`src/rtl/collatz.sv`:
```
// rtl/collatz.sv - handshaked 16-bit Collatz step counter
//
// Purpose:
//   Accepts a signed start value n and returns the number of Collatz steps
//   needed to reach 1. One step is computed per clock cycle. A start value
//   <= 1 (signed) returns 0 without stepping. Arithmetic wraps modulo 2^16,
//   including the 3n+1 product and the step counter.
//
// Ports:
//   clk        in   1   rising-edge clock
//   rst        in   1   asynchronous active-high reset
//   in_valid   in   1   in0 carries a start value
//   in_ready   out  1   block can accept a start value (high only in IDLE)
//   in0        in   16  start value n (signed)
//   out_valid  out  1   out0 carries a completed result (high only in DONE)
//   out_ready  in   1   downstream accepts the result
//   out0       out  16  step count; held after the handshake until rewritten

module collatz #(
  parameter int INT_N = 16
) (
  input  logic             clk,
  input  logic             rst,
  input  logic             in_valid,
  output logic             in_ready,
  input  logic [INT_N-1:0] in0,
  output logic             out_valid,
  input  logic             out_ready,
  output logic [INT_N-1:0] out0
);

  typedef enum logic [1:0] {
    S_IDLE = 2'd0,
    S_RUN  = 2'd1,
    S_DONE = 2'd2
  } state_t;

  state_t           r_state;
  logic [INT_N-1:0] r_n;
  logic [INT_N-1:0] r_cnt;
  logic [INT_N-1:0] r_out0;
  logic             r_in_ready;
  logic             r_out_valid;

  logic             w_finished;
  logic [INT_N-1:0] w_step;
  logic [INT_N-1:0] w_triple_plus_one;

  // Termination uses a signed compare so that 0 and negative values, which
  // can also appear after a 3n+1 wrap, stop immediately.
  assign w_finished = ($signed(r_n) <= $signed(INT_N'(1)));

  // 3n+1 built as (n<<1)+n+1; the result is truncated to INT_N bits, which is
  // the intended modulo-2^INT_N wrap.
  assign w_triple_plus_one = (r_n << 1) + r_n + INT_N'(1);

  // Even values shift right logically; odd values take 3n+1.
  assign w_step = r_n[0] ? w_triple_plus_one : (r_n >> 1);

  // Handshake flags are registered alongside the state so that they depend
  // on the state register only, never combinationally on the inputs.
  always_ff @(posedge clk or posedge rst) begin
    if (rst) begin
      r_state     <= S_IDLE;
      r_n         <= '0;
      r_cnt       <= '0;
      r_out0      <= '0;
      r_in_ready  <= 1'b1;
      r_out_valid <= 1'b0;
    end else begin
      case (r_state)
        S_IDLE: begin
          if (in_valid) begin
            r_n         <= in0;
            r_cnt       <= '0;
            r_state     <= S_RUN;
            r_in_ready  <= 1'b0;
            r_out_valid <= 1'b0;
          end
        end

        S_RUN: begin
          if (w_finished) begin
            r_out0      <= r_cnt;
            r_state     <= S_DONE;
            r_out_valid <= 1'b1;
          end else begin
            r_n   <= w_step;
            r_cnt <= r_cnt + INT_N'(1);
          end
        end

        S_DONE: begin
          // Leaving DONE on the handshake edge makes in_ready return the
          // very next cycle; with out_ready tied high out_valid is a pulse.
          if (out_ready) begin
            r_state     <= S_IDLE;
            r_in_ready  <= 1'b1;
            r_out_valid <= 1'b0;
          end
        end

        default: begin
          r_state     <= S_IDLE;
          r_in_ready  <= 1'b1;
          r_out_valid <= 1'b0;
        end
      endcase
    end
  end

  assign in_ready  = r_in_ready;
  assign out_valid = r_out_valid;
  assign out0      = r_out0;

endmodule

```
`config.mk`:
```
export PLATFORM = ihp-sg13g2
export DESIGN_NAME = collatz
export DESIGN_NICKNAME = d
export VERILOG_FILES = /design/src/rtl/collatz.sv
export SDC_FILE = /design/constraint.sdc
export NUM_CORES = 1
export LEC_CHECK = 0
export BUFFER_PORTS_ARGS = -buffer_cell sg13g2_buf_2
export CAP_MARGIN = 20
export CORE_AREA = 18 18 179 118
export CTS_CLUSTER_DIAMETER = 150
export DETAILED_ROUTE_END_ITERATION = 12
export DIE_AREA = 0 0 197 136
export PLACE_DENSITY_LB_ADDON = 0.3
export SETUP_SLACK_MARGIN = 0.1
export SYNTH_ARGS = -nofsm -noshare
export SYNTH_HDL_FRONTEND = slang
export SYNTH_SLANG_ARGS = --single-unit
```
`constraint.sdc`:
```
create_clock -name clk -period 1.4 [get_ports clk]
set_input_delay 0.21 -clock clk [delete_from_list [all_inputs] [get_ports clk]]
set_output_delay 0.21 -clock clk [all_outputs]
set_load 0.01 [all_outputs]
```
==> results.ini, run 1 <==
[outcome]
status=completed

[synthesis]
synth-seq-area-share_pct=46.5
yosysWarnings=1
yosys.cell_types.count=33
ys_seq_elements=51
ys.flop_type=dfrbpq_1
netlist_instances=319
synth_compound_area_share_pct=16.1
syn_avg_cell_area_um2=16.9
syn-cell-area_mm2=0.00538
syn-num-nets=339
synth_comb_area_leader=simple AND/OR/NAND/NOR gates
yosys.area_share.simple_pct=17.8
synth-xor-area-share_pct=5.40
synth.area.mux_share_pct=7.80

[clocking]
cts_tree=built
clock_latency_ns=0.18
numCtsBuffers=9
cts_max_level=3
clock_path_buffers=2
hold_buffers=0
clk_pin_slew_ns=0.03
cts.sinks=51
root_buffer=buf_8

[floorplanning]
die_h_um=136
die_width_um=197
tap_cells=0
ioPinCount=38
initial_utilization_pct=34.1
rows=26
core-area_mm2=0.0158
die_area_mm2=0.0268

[timing]
grt_setup_unrepaired=yes
fmax_mhz=763
timing.final.crit_share_pct=93.7
maxSlewHeadroom_pct=84.6
drv_slew=0
setup_ws_ns=0.0887
setup_viol_count_final=0
drv_fanout=0
clock_skew_ns=0.00354
tightest_slew_ns=0.386
min_period_ns=1.31
finalHoldViolCount=0

[worst_setup_path]
worstSetupEndpointType=flip-flop
critPathMaxFanout=5
crit_required_ns=1.46
critPathKind=flip-flop to flip-flop
start_kind=flip-flop
critical_path_arrival_ns=1.37

[global_routing]
metal3_usage_pct=11.7
metal2_usage_pct=12.1
grt_pass1_wl_mm=18.0
antenna_found_initial=0
gr-max-usage-layer=Metal2
grt_max_degree=9
gr-total-overflow=0
track_usage_pct=5.94
grt_use_metal4_pct=0
grt_pass1_vias=2851

[power_and_ir_drop]
leakage_uw=0.610
powerDensity_mw_per_mm2=999
ir_worst_vdd_mv=14.2
power.total_uw=6490

[detailed_routing]
antenna_left=0
drcViolationCount=0
drt_first_iter_violations=148
route.metal4.wl_um=181
wirelength_mm=11.4
first_pass_iters=4
metal2_length_mm=5.02
vias_per_cell=6.33
vias=2638
routedWlPerCell_um=27.3
routed-wl-metal3_mm=6.19

[placement]
numPortBuffers=37
gp_congestion=0.476
dp_cells=395
pre_cts_ws_ns=0.0488
place_hpwl_mm=8.69

[layout]
final_common_cell=buf_2
antennaDiodeCount=0
fill_cells=990
fin_cells=417
final_cell_mix=buf_2, dfrbpq_1, buf_1
syn2layout_area_growth_pct=20.9
drive_gt1_share_pct=25.2
layout.nets=434

[min_path]
hold_path_class=primary input to flip-flop

[flow_run]
drv_cap=0

==> cell usage after synthesis, types with 2 or more instances <==
library cell  count  area [um^2]
o21ai_1          37          336
nor2_1           28          203
nand2b_1          2         18.1
nor3_1            7         63.5
xnor2_1          17          247
nor3_2            2         32.7
a21oi_1          20          181
a21oi_2           2         29.0
and4_1            3         43.5
a21o_1            9          114
and2_1            6         54.4
nor2b_1           7         63.5
buf_4             2         29.0
or3_1             3         38.1
and3_1            3         38.1
nor4_1            9         98.0
nand2_1          14          102
buf_2            12          109
buf_8             4         94.3
dfrbpq_1         51         2500
nand4_1           4         43.5
a221oi_1          8          116
nand3_1          13          118
a22oi_1           8         86.8
xor2_1            3         43.5
inv_1            13         70.8
buf_1             5         36.3
mux2_1           22          399
==> path summary, 6_finish.rpt <==
| path | cells past startpoint | end | slack [ns] | from |
|---|---|---|---|---|
| setup / recovery | 8 | r_n[14] | 0.09 | r_n[9] |
| min in group asynchronous | 2 | r_state[0] | 0.30 | rst |
| hold / removal | 4 | in_ready | 0.24 | out_ready |
| max in group asynchronous | 4 | r_cnt[11] | 0.71 | rst |
| setup reg to reg | 8 | r_n[14] | 0.09 | r_n[9] |
| hold reg to reg | 2 | in_ready | 0.30 | in_ready |
==> repair_timing <==
item,4_1_cts,5_1_grt
pin swaps,1,12
endpoints found under the setup margin,8,48
setup buffers,1,7
resized for setup,2,43
==> flip-flops by register name (all words and copies together) (netlist names) <==
register,count
in_ready,1
out0,16
out_valid,1
r_cnt,16
r_n,16
r_state,1
==> area by class of cell <==
type | instances | area [um^2] | area share, %
multi-input combinational | 231 | 2630 | 40.5
sequential | 51 | 2510 | 38.6
timing repair buffer | 107 | 1040 | 15.9
clock buffer | 9 | 212 | 3.27
inverter | 14 | 83.5 | 1.28
clock inverter | 5 | 27.2 | 0.419
==> power breakdown <==
part | internal (uW) | total [uW] | switching (uW)
Combinational | 1390 | 2980 | 1590
Sequential | 2470 | 2650 | 181
Clock | 484 | 858 | 373
Total | 4350 | 6490 | 2150
==> per-layer routing <==
layer / up-vias / share of wire [%]
Metal1: 1376 / -
Metal2: 1223 / 44
Metal3: 39 / 54
Metal4: 0 / 1.6
Metal5: - / 0
==> kinds of logic after synthesis <==
kind of cell    Yosys count
compound gates           84
xor+xnor                 20
buf+inv                  37
flops                    51
mux                      23
simple gates            104
==> metrics by stage <==
step           setup TNS, ns  util (%)  cell area (um^2)  hold WS (ns)
5_1_grt              -0.0284      41.3              6500         0.236
4_1_cts                    0      39.6              6230         0.225
2_1_floorplan              0         -              5390         0.273
3_5_place_dp               0      37.9              5970         0.290
3_3_place_gp               0      37.9              5970         0.284
6_report                   0      41.3              6500         0.236
==> worst max-delay path: stages, from the launching register on <==
cell and delay [ns]:
dfrbpq_1 0.21, buf_1 0.14, buf_2 0.12, o21ai_1 0.08, a22oi_1 0.12, and3_2 0.20
or3_1 0.09, mux2_1 0.09, and4_1 0.15
(Power assumes the default switching activity.)
==> inputs of run 2 (changes only) <==
==> constraint.sdc (replaced) <==
create_clock -name clk -period 1.11 [get_ports clk]
set_input_delay 0.1665 -clock clk [delete_from_list [all_inputs] [get_ports clk]]
set_output_delay 0.1665 -clock clk [all_outputs]
set_load 0.01 [all_outputs]
==> run 2 against run 1 <==
  * The run now ends with negative setup slack unresolved
  * Critical path depth increased by 1
  * First-iteration DRC count increased by 16%
  * Sequential share of layout area decreased by 2.7 points
  * Highest routed layer unchanged
==> results.ini, run 2 (synthesis gave the netlist of run 1 again) <==
[detailed_routing]
drt_first_iter_violations=171  ; +16%
first_pass_iters=4  ; unchanged
antenna_left=0  ; unchanged
wirelength_mm=12.3  ; +7.9%
vias_per_cell=6.10  ; -3.6%
routedWlPerCell_um=26.7  ; -2.1%
vias=2805  ; +6.3%
drcViolationCount=0  ; unchanged

[worst_setup_path]
critPathMaxFanout=7  ; +2
regToRegSetupSlack_ns=-0.18  ; -0.27 ns
reg2reg_to=r_cnt[12]
timing.rr.start=r_n[2]
rr_worst_depth=9  ; +1
critPathKind=flip-flop to flip-flop
crit_required_ns=1.16  ; -0.30 ns
start_kind=flip-flop
worstSetupEndpointType=flip-flop
critical_path_arrival_ns=1.34  ; -0.03 ns

[placement]
dpl_cell_area_mm2=0.00626  ; +4.9%
place_hpwl_mm=9.31  ; +7.1%
numPortBuffers=37  ; unchanged
gp_congestion=0.492  ; +3.4%
dp_cells=421  ; +6.6%

[power_and_ir_drop]
ir_worst_vdd_mv=17.1  ; +20%
powerDensity_mw_per_mm2=1280  ; +28%
power.total_uw=8970  ; +38%
leakage_uw=0.588  ; -3.6%

[layout]
final_util_pct=44.5  ; +3.2 points
multi_input_area_mm2=0.00266  ; +1.1%
layout.nets=477  ; +9.9%
fin_cells=460  ; +10%
seq_area_mm2=0.00251  ; +0.22%
final_area_mm2=0.00701  ; +7.8%
drive_gt1_share_pct=29.1  ; +4.0 points
syn2layout_area_growth_pct=30.3
final_cell_mix=buf_1, buf_2, dfrbpq_1
antennaDiodeCount=0  ; unchanged
final_common_cell=buf_1
fill_cells=967  ; -2.3%

[timing]
setup-tns-final_ns=-4.28  ; -4.28 ns
setup_ws_ns=-0.184  ; -0.273 ns
timing.final.crit_share_pct=117  ; +23 points
maxSlewHeadroom_pct=89.2  ; +4.6 points
tightest_slew_ns=0.271  ; -0.116 ns
setup_viol_count_final=48  ; +48
finalHoldViolCount=0  ; unchanged
grt_setup_unrepaired=yes
drv_fanout=0  ; unchanged
fmax_mhz=773  ; +1.3%
clock_skew_ns=0.00436  ; +0.000811 ns
min_period_ns=1.29  ; -0.0169 ns
drv_slew=0  ; unchanged

[floorplanning]
die_area_mm2=0.0268  ; unchanged
die_h_um=136  ; unchanged
core-area_mm2=0.0158  ; unchanged
initial_utilization_pct=34.1  ; unchanged
ioPinCount=38  ; unchanged
rows=26  ; unchanged
die_width_um=197  ; unchanged
tap_cells=0  ; unchanged

[outcome]
violations=negative setup slack
status=complete, but fails checks

[clocking]
clock_latency_ns=0.18  ; about the same
numCtsBuffers=9  ; unchanged
clock_path_buffers=2  ; unchanged
cts_tree=built
hold_buffers=0  ; unchanged
cts.sinks=51  ; unchanged
root_buffer=buf_8
cts_max_level=3  ; unchanged
clk_pin_slew_ns=0.03  ; about the same

[global_routing]
grt_pass1_wl_mm=18.8  ; +4.5%
grt_pass1_vias=2940  ; +3.1%
grt_max_degree=9  ; unchanged
antenna_found_initial=0  ; unchanged
gr-total-overflow=0  ; unchanged
track_usage_pct=6.18  ; +0.24 points

[flow_run]
drv_cap=0  ; unchanged

[min_path]
hold_depth=3  ; -1
hold_start=in0[10]
min_to=r_n[10]
hold_path_class=primary input to flip-flop

-- run 2: power breakdown --
part           total (uW)  switching, uW  internal, uW
Clock                1080            471           611
Sequential           3370            236          3130
Combinational        4520           2250          2270
-- run 2: how the worst max path moves through the flow --
stage,start,endpoint,depth (start not counted)
6_report,r_n[2],r_cnt[12],9
5_1_grt,r_n[2],r_n[12],8
4_1_cts,r_n[1],r_n[14],8
3_5_place_dp,in_valid,r_n[8],8
3_3_place_gp,r_n[3],r_n[5],8
2_1_floorplan,r_cnt[0],r_cnt[15],9
-- run 2: area by class of cell --
class	instances	area share [%]
clock inverters	5	0.388
clock buffers	9	3.03
repair buffers	150	21.5
flip-flops and latches	51	35.9
multi-input cells	231	38.0
inverters	14	1.19
-- run 2: timing repair --
action                     4_1_cts  5_1_grt
pin swaps                       25       29
setup buffers                    7       18
setup endpoints to repair       50       50
resized for setup               37       29
-- run 2: critical path, cell delays in order, from the launching register on --
cell	delay, ns
dfrbpq_2	0.21
nor4_2	0.17
nand4_1	0.15
buf_1	0.11
a21oi_2	0.12
buf_8	0.13
buf_1	0.08
nor3_2	0.05
xnor2_1	0.09
nor2_1	0.06
-- run 2: per-layer routing --
layer	vias to the layer above	global-route usage, %	routed length, um
Metal1	1460	-	-
Metal4	0	0	223
Metal5	-	0	0
Metal2	1301	12.8	5510
Metal3	44	11.9	6560
-- run 2: per-stage QoR --
stage	worst slack [ns]	hold WS [ns]
floorplan	-0.225	0.273
global placement	-0.197	0.290
detailed placement	-0.246	0.306
CTS	-0.117	0.188
global route	-0.260	0.193
finish	-0.184	0.196
==> inputs of run 3 (changes only) <==
--- a/config.mk
+++ b/config.mk
@@ -12,7 +12,7 @@
 export DETAILED_ROUTE_END_ITERATION = 12
 export DIE_AREA = 0 0 197 136
 export PLACE_DENSITY_LB_ADDON = 0.3
-export SETUP_SLACK_MARGIN = 0.1
+export SETUP_SLACK_MARGIN = 0.4
 export SYNTH_ARGS = -nofsm -noshare
 export SYNTH_HDL_FRONTEND = slang
 export SYNTH_SLANG_ARGS = --single-unit
==> run 3 against run 2 <==
  * The run still ends with negative setup slack unresolved
  * Clock-buffer cell count did not move
  * Sequential cell count unchanged
  * Largest power group unchanged
  * Combinational power down 4%
  * Hold slack got worse by 0.0031 ns
  * First-iteration DRC count decreased by 20%
==> results.ini, run 3 (synthesis gave the netlist of run 1 again) <==
[flow_run]
drv_cap=0  ; unchanged

[worst_setup_path]
crit_path_start=r_n[14]
rr_worst_depth=8  ; -1
reg2reg_to=r_n[14]
crit_required_ns=1.17  ; about the same
critical_path_arrival_ns=1.33  ; about the same
critPathKind=flip-flop to flip-flop
cpLargestDelayFamily=simple AND/OR/NAND/NOR gates
cpPeakStageDelay_ns=0.19  ; -0.02 ns
crit_buf_inv=2  ; -1
regToRegSetupSlack_ns=-0.16  ; +0.03 ns
path_cells=nor4_2, nand4_1, buf_2, a21oi_2, buf_2, nor4_2, a21oi_1, and4_1
start_kind=flip-flop
timing.rr.start=r_n[14]
worstSetupEndpointType=flip-flop
path_depth=8  ; -1
critPathCapture=r_n[14]
critPathSlowestCell=dfrbpq_1
critPathMaxFanout=4  ; -3

[clocking]
hold_buffers=0  ; unchanged
clk_pin_slew_ns=0.03  ; about the same
root_buffer=buf_8
cts.sinks=51  ; unchanged
cts_max_level=3  ; unchanged
clock_path_buffers=2  ; unchanged
cts_tree=built
numCtsBuffers=9  ; unchanged
clock_latency_ns=0.18  ; about the same

[power_and_ir_drop]
ir_worst_vdd_mv=18.8  ; +11%
powerDensity_mw_per_mm2=1260  ; -1.3%
power.total_uw=8790  ; -2.0%
leakage_uw=0.594  ; +1.0%

[timing]
maxSlewHeadroom_pct=89.6  ; +0.45 points
fmax_mhz=789  ; +2.2%
clock_skew_ns=0.00462  ; +0.000261 ns
min_period_ns=1.27  ; -0.0276 ns
finalHoldViolCount=0  ; unchanged
setup-tns-final_ns=-5.52  ; -1.25 ns
timing.final.crit_share_pct=114  ; -2.5 points
drv_slew=0  ; unchanged
grt_setup_unrepaired=yes
setup_viol_count_final=50  ; +4.2%
setup_ws_ns=-0.157  ; +0.0276 ns
tightest_slew_ns=0.260  ; -0.0112 ns
drv_fanout=0  ; unchanged

[global_routing]
grt_max_degree=9  ; unchanged
grt_pass1_vias=2927  ; -0.44%
track_usage_pct=6.14  ; -0.037 points
grt_pass1_wl_mm=18.5  ; -1.5%
gr-total-overflow=0  ; unchanged
antenna_found_initial=0  ; unchanged

[layout]
syn2layout_area_growth_pct=29.4
final_common_cell=buf_1
layout.nets=466  ; -2.3%
final_cell_mix=buf_1, buf_2, dfrbpq_1
drive_gt1_share_pct=28.1  ; -1.1 points
antennaDiodeCount=0  ; unchanged
final_area_mm2=0.00696  ; -0.72%

[detailed_routing]
drcViolationCount=0  ; unchanged
route.metal4.wl_um=256  ; +15%
antenna_left=0  ; unchanged
metal2_length_mm=5.23  ; -5.1%
vias=2715  ; -3.2%
routed-wl-metal3_mm=6.34  ; -3.5%
wirelength_mm=11.8  ; -3.8%
vias_per_cell=6.05  ; -0.84%
routedWlPerCell_um=26.3  ; -1.5%
first_pass_iters=4  ; unchanged
drt_first_iter_violations=137  ; -20%

[floorplanning]
die_width_um=197  ; unchanged
tap_cells=0  ; unchanged
rows=26  ; unchanged
die_area_mm2=0.0268  ; unchanged
ioPinCount=38  ; unchanged
core-area_mm2=0.0158  ; unchanged
initial_utilization_pct=34.1  ; unchanged
die_h_um=136  ; unchanged

[outcome]
violations=negative setup slack
status=complete, but fails checks

[placement]
numPortBuffers=37  ; unchanged
dpl_cell_area_mm2=0.00627  ; +0.17%
place_hpwl_mm=9.11  ; -2.1%
gp_congestion=0.486  ; -1.2%

[min_path]
hold_path_class=primary input to flip-flop

[run 3: cell count changes in the layout (fill, tap and decap cells not counted), sizes merged]
| cell | previous run | this run |
|---|---|---|
| buf | 159 | 148 |
[run 3: where the power goes]
part,internal [uW],total (uW),switching [uW]
combinational,2170,4330,2170
clock,611,1090,482
sequential,3140,3360,226
[run 3: worst min path at each step]
stage              start        to  cells past startpoint
2_1_floorplan   in_ready  in_ready                      2
3_3_place_gp    in_ready  in_ready                      2
3_5_place_dp    in_ready  in_ready                      2
4_1_cts           in0[9]    r_n[9]                      3
5_1_grt           in0[9]    r_n[9]                      3
6_report       out_ready  in_ready                      4
[run 3: stage by stage]
step	setup WS (ns)	hold WS, ns	instances	utilization (%)
global placement	-0.241	0.289	421	39.8
global route	-0.206	0.177	449	44.2
CTS	-0.114	0.180	444	43.0
detailed placement	-0.268	0.289	421	39.8
finish	-0.157	0.193	449	44.2
floorplan	-0.225	0.273	319	-
[run 3: cell type report]
class	count	area, um^2
clock buffer	9	212
clock inverter	5	27.2
fill	953	8800
inverter	14	87.1
sequential	51	2510
multi-input combinational	231	2670
timing repair buffer	139	1440
[run 3: timing repair]
| action | in CTS | in global routing |
|---|---|---|
| pin swaps | 25 | 11 |
| setup buffers | 9 | 5 |
| setup endpoints to repair | 51 | 52 |
| gates resized for setup | 38 | 18 |
[run 3: routing by layer]
layer / up-vias / global-route usage, % / share of wire, %
Metal4: 0 / 0 / 2.2
Metal1: 1429 / - / -
Metal5: - / 0 / 0
Metal2: 1237 / 12.5 / 44
Metal3: 49 / 12.1 / 54
[run 3: worst register-to-register path: stages (launching register included)]
cell	delay, ns
dfrbpq_1	0.19
nor4_2	0.17
nand4_1	0.14
buf_2	0.12
a21oi_2	0.14
buf_2	0.14
nor4_2	0.04
a21oi_1	0.07
and4_1	0.13
